[config.mk]
export PLATFORM = ihp-sg13g2
export DESIGN_NAME = scan_bcd_conv
export DESIGN_NICKNAME = d
export VERILOG_FILES = /design/src/rtl/scan_bcd_conv.sv
export SDC_FILE = /design/constraint.sdc
export NUM_CORES = 1
export LEC_CHECK = 0
export CORE_ASPECT_RATIO = 0.7
export CORE_MARGIN = 25
export CORE_UTILIZATION = 45
export DETAILED_ROUTE_END_ITERATION = 6
export DONT_BUFFER_PORTS = 1
export GPL_ROUTABILITY_DRIVEN = 0
export SYNTH_ARGS = -nofsm -noshare
export SYNTH_HDL_FRONTEND = slang
export SYNTH_SLANG_ARGS = --single-unit
[constraint.sdc]
create_clock -name scan_clk -period 2.7 [get_ports scan_clk]
set_input_delay 0.405 -clock scan_clk [delete_from_list [all_inputs] [get_ports scan_clk]]
set_output_delay 0.405 -clock scan_clk [all_outputs]
set_load 0.01 [all_outputs]
[src/rtl/scan_bcd_conv.sv]
// Sequential binary-to-BCD (double-dabble) converter feeding the seven-segment scan driver.
// Optional two's-complement input handling is enabled by defining SCAN_BCD_SIGNED_EN.
module scan_bcd_conv #(
  parameter int WIDTH  = 16,
  parameter int DIGITS = 5
) (
  input  logic                  scan_clk,
  input  logic                  scan_rst,
  input  logic                  scan_cs,
  input  logic                  scan_write,
  input  logic [WIDTH-1:0]      scanwdata,
  output logic                  busy,
  output logic                  bcd_valid,
  output logic [4*DIGITS-1:0]   bcd,
  output logic [2:0]            nz_digits,
  output logic                  neg
);

  localparam int CW = (WIDTH > 1) ? $clog2(WIDTH) : 1;
  localparam logic [CW-1:0] LAST = CW'(WIDTH - 1);

  typedef enum logic [0:0] {IDLE, SHIFT} state_t;

  state_t                state;
  logic [WIDTH-1:0]      bin;
  logic [4*DIGITS-1:0]   acc;
  logic [CW-1:0]         cnt;
  logic                  cur_neg;
  logic                  pend;
  logic [WIDTH-1:0]      pend_val;
  logic                  pend_neg;

  logic                  wr;
  logic                  in_neg;
  logic [WIDTH-1:0]      in_mag;
  logic [4*DIGITS-1:0]   acc_adj;
  logic [4*DIGITS-1:0]   acc_sh;
  logic [WIDTH-1:0]      bin_sh;

  assign wr = scan_cs && scan_write;

`ifdef SCAN_BCD_SIGNED_EN
  // Magnitude of the most negative value still fits as an unsigned WIDTH-bit number.
  assign in_neg = scanwdata[WIDTH-1];
  assign in_mag = in_neg ? (~scanwdata + 1'b1) : scanwdata;
`else
  assign in_neg = 1'b0;
  assign in_mag = scanwdata;
`endif

  // Per-digit add-3 correction, no carry between digits, then one left shift.
  always_comb begin
    acc_adj = acc;
    for (int i = 0; i < DIGITS; i++) begin
      if (acc[4*i +: 4] >= 4'd5)
        acc_adj[4*i +: 4] = acc[4*i +: 4] + 4'd3;
    end
    acc_sh = (acc_adj << 1) | {{(4*DIGITS-1){1'b0}}, bin[WIDTH-1]};
    bin_sh = bin << 1;
  end

  function automatic logic [2:0] nz_of(input logic [4*DIGITS-1:0] v);
    nz_of = 3'd1;
    for (int i = 1; i < DIGITS; i++) begin
      if (v[4*i +: 4] != 4'd0)
        nz_of = 3'(i + 1);
    end
  endfunction

  always_ff @(posedge scan_clk or posedge scan_rst) begin
    if (scan_rst) begin
      state     <= IDLE;
      busy      <= 1'b0;
      bcd_valid <= 1'b0;
      bcd       <= '0;
      nz_digits <= 3'd1;
      neg       <= 1'b0;
      bin       <= '0;
      acc       <= '0;
      cnt       <= '0;
      cur_neg   <= 1'b0;
      pend      <= 1'b0;
      pend_val  <= '0;
      pend_neg  <= 1'b0;
    end else begin
      bcd_valid <= 1'b0;
      case (state)
        IDLE: begin
          if (wr) begin
            bin     <= in_mag;
            cur_neg <= in_neg;
            acc     <= '0;
            cnt     <= '0;
            state   <= SHIFT;
            busy    <= 1'b1;
          end
        end
        SHIFT: begin
          acc <= acc_sh;
          bin <= bin_sh;
          cnt <= cnt + 1'b1;
          if (cnt == LAST) begin
            bcd       <= acc_sh;
            nz_digits <= nz_of(acc_sh);
            neg       <= cur_neg;
            bcd_valid <= 1'b1;
            cnt       <= '0;
            // A write landing on the completion edge outranks anything pending.
            if (wr) begin
              bin     <= in_mag;
              cur_neg <= in_neg;
              acc     <= '0;
              pend    <= 1'b0;
            end else if (pend) begin
              bin     <= pend_val;
              cur_neg <= pend_neg;
              acc     <= '0;
              pend    <= 1'b0;
            end else begin
              state <= IDLE;
              busy  <= 1'b0;
            end
          end else if (wr) begin
            pend_val <= in_mag;
            pend_neg <= in_neg;
            pend     <= 1'b1;
          end
        end
        default: begin
          state <= IDLE;
          busy  <= 1'b0;
        end
      endcase
    end
  end

endmodule

== Word level (Yosys, flattened, before mapping) ==
Index checks and enable logic that the tools add are counted.
Storage, ports and cells
  register bits: 85
  output and inout bits: 26
  input port bits: 20
  word-level logic and storage cells: 83
Operators by class
  reductions and logical operators: 11
  mux-type cells: 40
  add/sub/neg operators: 6
  bitwise logic cells: 3
  magnitude comparators: 5
  eq/ne operators: 6
Operators by type and width (count)
  $mux W20: 4
  $mux W16: 4
  $pmux W20 S2: 1
  $pmux W16 S2: 1
  $mux W4: 6
  $ge A4 B3 Y1 const B: 5
  $or A20 B1 Y20: 1
  $add A4 B2 Y4 const B: 4
  $reduce_bool A4 Y1: 4
  $mux W1: 15
  $mux W3: 4
  $pmux W4 S2: 1
  $ne A2 B2 Y1 const B: 3
  $pmux W1 S2: 3
  $reduce_and A3 Y1: 2
  $add A4 B1 Y4 const B: 1
  $eq A4 B4 Y1 const B: 1
  $reduce_and A2 Y1: 2
  $reduce_and A4 Y1: 1
  $add A3 B2 Y3 const B: 1
  $ne A3 B1 Y1 const B: 1
  $mux W2: 1
  $ne A2 B1 Y1 const B: 1
  $not A1 Y1: 2
  other kinds (2): 2

== Logic depth before layout (Yosys ltp) ==
Gate-level depths: netlist (run 1).
  depth in word-level cells: 8
  gate-level depth with buffers: 7
  depth with buffers taken out: 6

== Least setup slack after synthesis (run 1) ==
OpenSTA, ideal clock, no wires.
  path type: input to register
  from: in scan_write
  to: reg pend_val[6]
  path slack: 1486 ps
  library setup time: 122 ps
  path buffers: 1
  required time: 2578 ps
  stages on the path: 4
  data arrival time: 1092 ps
  path through: nand2_1 > nor3_2 > buf_2 > mux2_1
Between the ends
  word-level cells in the longest chain between the ends: 2
RTL lines
  start: declaration: line 10  | input logic scan_write,
  $logic_and A1 B1 Y1: line 40  | assign wr = scan_cs && scan_write;
  $reduce_and A3 Y1 (no line)
  end signal: assignment: line 124  | pend_val <= in_mag;
  end: declaration: line 30  | logic [WIDTH-1:0] pend_val;
Every way passes these cells.
A chain may end at the register's enable or synchronous reset.

== Worst setup path after layout (run 1) ==
  from: reg cnt[0]
  to: reg bcd[2]
Between the ends
  word-level cells in the longest chain between the ends: 2
RTL lines
  start: declaration: line 27  | logic [CW-1:0] cnt;
  start signal: assignment: line 101  | cnt <= cnt + 1'b1;
  $eq A4 B4 Y1: line 102  | if (cnt == LAST) begin
  $reduce_and A2 Y1 (no line)
  end signal: assignment: line 103  | bcd <= acc_sh;
  end: declaration: line 14  | output logic [4*DIGITS-1:0] bcd,
Every way passes these cells.

==> results.cfg, run 1 <==
[outcome]
failed_checks = max-fanout violations
outcome = finished with violations

[floorplan]
nWellTaps = 0
row_count = 27
start_util_pct = 46.7
die_w_um = 201
die-area_mm2 = 0.0312
dieHeight_um = 156
ios = 46
core_mm2 = 0.0153

[global_route]
grt_max_degree = 17
grt_util_all_layers_pct = 5.84
grt_overflow = 0
grt_pass1_vias = 3242
grt_pass1_wl_um = 21100
antenna_found_initial = 0

[setup_path]
crit_required_ps = 2880
critical_path.max_fanout = 8
timing.rr.end = bcd[2]$_DFFE_PP0P_
reg2reg_slack_ps = 1220
reg2reg_depth = 8
end_kind = register
critPathCapture = bcd[2]$_DFFE_PP0P_
worstSetupStartpoint = cnt[0]$_DFFE_PP0P_
reg2reg_from = cnt[0]$_DFFE_PP0P_
crit_type = register to register
cp-start-kind = register
crit_arrival_ps = 1650

[logic_synthesis]
yosysWarningCount = 1
synth.most_common_cell = dfrbpq_1
syn_nets = 431
yosysTopAreaCell = dfrbpq_1
netlist.area_leader.share_pct = 56.7
synthFlopType = dfrbpq_1
yosys-top-cells-area = dfrbpq_1, o21ai_1, mux2_1
synth_area_mm2 = 0.00717
synthCells = 411
synth_common_cells = dfrbpq_1, o21ai_1, nand2_1
syn_avg_cell_area_um2 = 17.4
synth_seq_cells = 83
yosysSeqAreaShare_pct = 56.7
synth.distinct_cells = 30

[routing]
wl_metal4_um = 304
wirelength_um = 13000
route.metal3.wl_um = 6020
wl_metal2_um = 6650
final_antenna_net_count = 0
first_pass_iters = 4
via_per_inst = 6.73
drc = 0
avgRoutedWirePerCell_um = 28.4
vias = 3074
drt-initial-drc-count = 236

[power]
p_leak_uw = 0.505
peakVddDrop_uv = 4990
power_density_mw_per_mm2 = 570

[finish]
area_delta_synth_final_pct = 12.8
stdcell_count = 457
utilization_pct = 52.7
finalNetCount = 466
antennaDiodeCount = 0
drive_gt1_share_pct = 4.81

[sta]
rsz0062_at_grt = false
setup_viol = 0
fin_crit_sh_pct = 54.7
fmax_ghz = 0.678
fin_ws_ps = 1220
relSlewSlack_pct = 85.7
drv_fanout = 1
setup_tns_ps = 0
fin_skew_ps = 13.0
hold_viol = 0
min_period_ps = 1480
slew_viol_final = 0
tightest_slew_ps = 359

[clocking]
root_buffer = buf_8
path_clk_slew_ps = 30
clock-sinks = 83
cts_hold_buf = 0
cts_resized = 0
h-tree-depth = 4
clockBufferDepth = 2
postCtsSetupBuffers = 0
clk_latency_ps = 300
tritoncts = done
numCtsBuffers = 17

[placement]
post-place-ws_ps = 1090
port_buffers = 0
hpwl_um = 9900
place_inst = 427

[flow_run]
drv_cap = 0

[worst_hold_path]
hp-class = input port to register
## metal layers
layer / GRT usage (%) / share of wire, % / up-vias
Metal2: 14.4 / 51 / 1412
Metal4: 0 / 2.3 / 0
Metal3: 9.46 / 46 / 77
Metal1: - / - / 1585
Metal5: 0 / 0 / -
## sequential cells by signal, indices dropped and copies added (netlist names)
| register | count |
|---|---|
| pend | 1 |
| nz_digits | 3 |
| bcd_valid | 1 |
| cnt | 4 |
| acc | 20 |
| state | 1 |
| bin | 16 |
| busy | 1 |
| bcd | 20 |
| pend_val | 16 |
## report_power, final
part,switching (µW),internal [µW]
logic,461,333
clock network,407,900
registers,255,2260
## cell type report
class                   instances  area [µm²]
multi-input cells             283        2790
clock buffers                  17         749
inverters                      19         105
clock inverters                13        70.8
repair buffers                 41         299
fillers                       840        7250
tie cells                       1        7.26
flip-flops and latches         83        4070
## worst min path at each step
stage                                   from                  endpoint  slack [ps]  depth (start not counted)
global placement     pend_val[3]$_DFFE_PP0P_        bin[3]$_DFFE_PP0P_         270                          2
detailed placement  nz_digits[0]$_DFFE_PP1P_  nz_digits[0]$_DFFE_PP1P_         280                          2
global route                    scanwdata[2]   pend_val[2]$_DFFE_PP0P_         210                          1
finish                          scanwdata[9]   pend_val[9]$_DFFE_PP0P_         240                          1
floorplan           nz_digits[0]$_DFFE_PP1P_  nz_digits[0]$_DFFE_PP1P_         260                          2
CTS                             scanwdata[2]   pend_val[2]$_DFFE_PP0P_         220                          1
## through the flow
| step | instance area, µm² | total power [µW] | hold WS (ps) |
|---|---|---|---|
| 6_report | 8090 | 4610 | 240 |
| 5_1_grt | 8090 | 4840 | 214 |
| 4_1_cts | 8090 | 4640 | 222 |
| 3_5_place_dp | 7270 | 3320 | 282 |
| 3_3_place_gp | 7270 | 3280 | 274 |
| 2_1_floorplan | 7170 | 3080 | 263 |
## kinds of logic (layout without fill, tap and decap cells)
kind of cell / after synthesis / after routing / synth area share [%]
buffers and inverters: 44 / 90 / 4.25
DFF: 83 / 83 / 56.7
other: 1 / 1 / 0.101
muxes: 24 / 24 / 6.08
and+or+nand+nor: 118 / 118 / 13.4
AOI/OAI and AO/OA: 136 / 136 / 18.4
xor gates and xnor gates: 5 / 5 / 1.01
## cells in the final DEF (no fill, tap or decap), types with 6 or more instances in the layout
| cell | instances |
|---|---|
| inv_1 | 31 |
| dfrbpq_1 | 83 |
| nand2_1 | 53 |
| or2_1 | 6 |
| o21ai_1 | 71 |
| buf_1 | 40 |
| nor2_1 | 24 |
| a21oi_1 | 29 |
| mux2_1 | 24 |
| nor3_1 | 10 |
| buf_16 | 16 |
| a22oi_1 | 29 |
## worst max-delay path, stage by stage (launching register included)
cell and delay [ps]:
dfrbpq_1 250, and4_1 250, nand2_2 80, buf_1 170, buf_1 170, buf_1 160, buf_1 160, nand2_1 70
o21ai_1 40
Note: power is estimated with default switching activity, not from simulation.
==> run 2, diff against run 1 <==
--- a/config.mk
+++ b/config.mk
@@ -5,6 +5,7 @@
 export SDC_FILE = /design/constraint.sdc
 export NUM_CORES = 1
 export LEC_CHECK = 0
+export ABC_AREA = 1
 export CORE_ASPECT_RATIO = 0.7
 export CORE_MARGIN = 25
 export CORE_UTILIZATION = 45
==> constraint.sdc (replaced) <==
create_clock -name scan_clk -period 1.19 [get_ports scan_clk]
set_input_delay 0.1785 -clock scan_clk [delete_from_list [all_inputs] [get_ports scan_clk]]
set_output_delay 0.1785 -clock scan_clk [all_outputs]
set_load 0.01 [all_outputs]
==> run 2 against run 1 <==
Compared with the run above: the run still ends with max-fanout violations unresolved; clock power is 130% higher; cell area is 3.6% higher; synthesized cell count shrank 1.5%; via count down 2.9%; clock skew grew 0.80 ps; final cell count up 7.2%; total power rose to 2.6 times the previous value; highest routed layer is now Metal5.
==> results.cfg, run 2 <==
[global_route]
grt_util_all_layers_pct = 5.75
grt_pass1_vias = 3079
grt_max_degree = 17
antenna_found_initial = 0
grt_overflow = 0
grt_pass1_wl_um = 20100

[power]
p_leak_uw = 0.491
power_density_mw_per_mm2 = 1440
peakVddDrop_uv = 18500

[logic_synthesis]
syn_nets = 425
synth_seq_cells = 83
synth_common_cells = dfrbpq_1, nand2_1, o21ai_1
netlist.area_leader.share_pct = 57.7
synth_area_mm2 = 0.00704
yosysSeqAreaShare_pct = 57.7
synth.most_common_cell = dfrbpq_1
yosysTopAreaCell = dfrbpq_1
yosysWarningCount = 1
synthFlopType = dfrbpq_1
syn_avg_cell_area_um2 = 17.4
yosys-top-cells-area = dfrbpq_1, nand2_1, o21ai_1
synth.distinct_cells = 25
synthCells = 405

[routing]
avgRoutedWirePerCell_um = 26.2
drc = 0
wirelength_um = 12800
final_antenna_net_count = 0
first_pass_iters = 4
via_per_inst = 6.09
vias = 2984
drt-initial-drc-count = 176

[sta]
hold_viol = 0
fmax_ghz = 0.914
drv_fanout = 1
tightest_slew_ps = 239
fin_skew_ps = 13.8
rsz0062_at_grt = true
setup_viol = 0
fin_ws_ps = 95.3
slew_viol_final = 0
relSlewSlack_pct = 90.5
min_period_ps = 1090
fin_crit_sh_pct = 92.0

[clocking]
clockBufferDepth = 2
tritoncts = done
path_clk_slew_ps = 30
h-tree-depth = 4
clock-sinks = 83
root_buffer = buf_8
clk_latency_ps = 300
numCtsBuffers = 17

[setup_path]
crit_chain = nor2_2, nor2_2, nor2_2, nor2_2, nor2_1, nand3_1, nor3_2, nand2_1, nand2_1
crit_type = register to register
crit_arrival_ps = 1280
critical_path.max_fanout = 5
reg2reg_depth = 9
end_kind = register
crit_required_ps = 1370
worst_path_max_delay_cell = dfrbpq_2
crit_path_frequent_cell = nor2_2
slowest_delay_ps = 200
cp-start-kind = register

[placement]
post-place-ws_ps = -18.9
hpwl_um = 9570
place_inst = 437
port_buffers = 0

[floorplan]
row_count = 27
core_mm2 = 0.0152
die_w_um = 200
nWellTaps = 0
start_util_pct = 46.4
die-area_mm2 = 0.0309
ios = 46
dieHeight_um = 155

[flow_run]
drv_cap = 0

[finish]
finalNetCount = 499
stdcell_count = 490
num-fill-cells = 785
antennaDiodeCount = 0
mostFrequentLayoutCells = dfrbpq_1, nand2_1, inv_1
multi_input_area_mm2 = 0.00249
top_regs = acc x20, bcd x20
drive_gt1_share_pct = 12.7
final_common_cell = dfrbpq_1
final-seq-area_mm2 = 0.00407
area_delta_synth_final_pct = 19.0

[worst_hold_path]
hp-class = input port to register
whs_path_depth = 2

[outcome]
failed_checks = max-fanout violations
outcome = finished with violations
[run 2: cell type report]
class / count / area share [%]
sequential: 83 / 48.6
tie: 1 / 0.0866
timing repair buffer: 74 / 8.77
clock inverter: 13 / 0.844
inverter: 44 / 3.07
clock buffer: 17 / 8.94
multi-input combinational: 258 / 29.7
[run 2: critical path, delay by kind of cell, from the launching register on]
kind             cells  cell delay [ps]
DFF                  1              200
and+or+nand+nor      9              780
[run 2: per-layer routing]
metal,vias to the layer above,wire (µm),global-route usage [%]
Metal1,1575,-,-
Metal2,1363,6390,13.3
Metal3,44,6270,10.0
Metal4,2,162,0
Metal5,-,2,0
[run 2: final timing paths]
kind                                         start                       end  slack [ps]
min                                  scanwdata[14]  pend_val[14]$_DFFE_PP0P_          20
max                            acc[13]$_DFFE_PP0P_  nz_digits[1]$_DFFE_PP0P_         100
min in group asynchronous                 scan_rst        bcd[1]$_DFFE_PP0P_         100
min reg2reg                pend_val[3]$_DFFE_PP0P_   pend_val[3]$_DFFE_PP0P_         290
max in group asynchronous                 scan_rst       bin[15]$_DFFE_PP0P_         690
max reg2reg                    acc[13]$_DFFE_PP0P_  nz_digits[1]$_DFFE_PP0P_         100
[run 2: timing repair]
item                                    CTS  global route
resized for setup                         0             8
setup buffers                             1            13
pin swaps                                 0             7
endpoints found under the setup margin   17            15
hold buffers                              6             3
endpoints found under the hold margin     6             3
cloned                                    0             0
[run 2: power by group]
| group | switching, µW | internal [µW] |
|---|---|---|
| clock | 919 | 2040 |
| combinational | 1610 | 1280 |
| sequential | 635 | 5540 |
[run 2: cells by family (layout without fill, tap and decap cells)]
| logic type | after synthesis | in the layout | share of synthesized area [%] |
|---|---|---|---|
| AOI/OAI and AO/OA | 99 | 99 | 13.6 |
| xor gates and xnor gates | 5 | 5 | 1.03 |
| buffers and inverters | 63 | 148 | 7.06 |
| DFF | 83 | 83 | 57.7 |
| muxes | 20 | 20 | 5.15 |
| other | 1 | 1 | 0.103 |
| and+or+nand+nor | 134 | 134 | 15.4 |
[run 2: per-stage QoR]
| stage | hold slack, ps | instance area [µm²] | setup TNS (ps) | util, % | total power (µW) |
|---|---|---|---|---|---|
| floorplan | 266 | 7050 | 0 | - | 8120 |
| global placement | 278 | 7270 | 0 | 47.9 | 8860 |
| detailed placement | 284 | 7270 | -36.9 | 47.9 | 8960 |
| CTS | 1.20 | 8200 | 0 | 54.0 | 12000 |
| global route | 2.98 | 8380 | -40.4 | 55.2 | 12700 |
| finish | 17.2 | 8380 | 0 | 55.2 | 12000 |
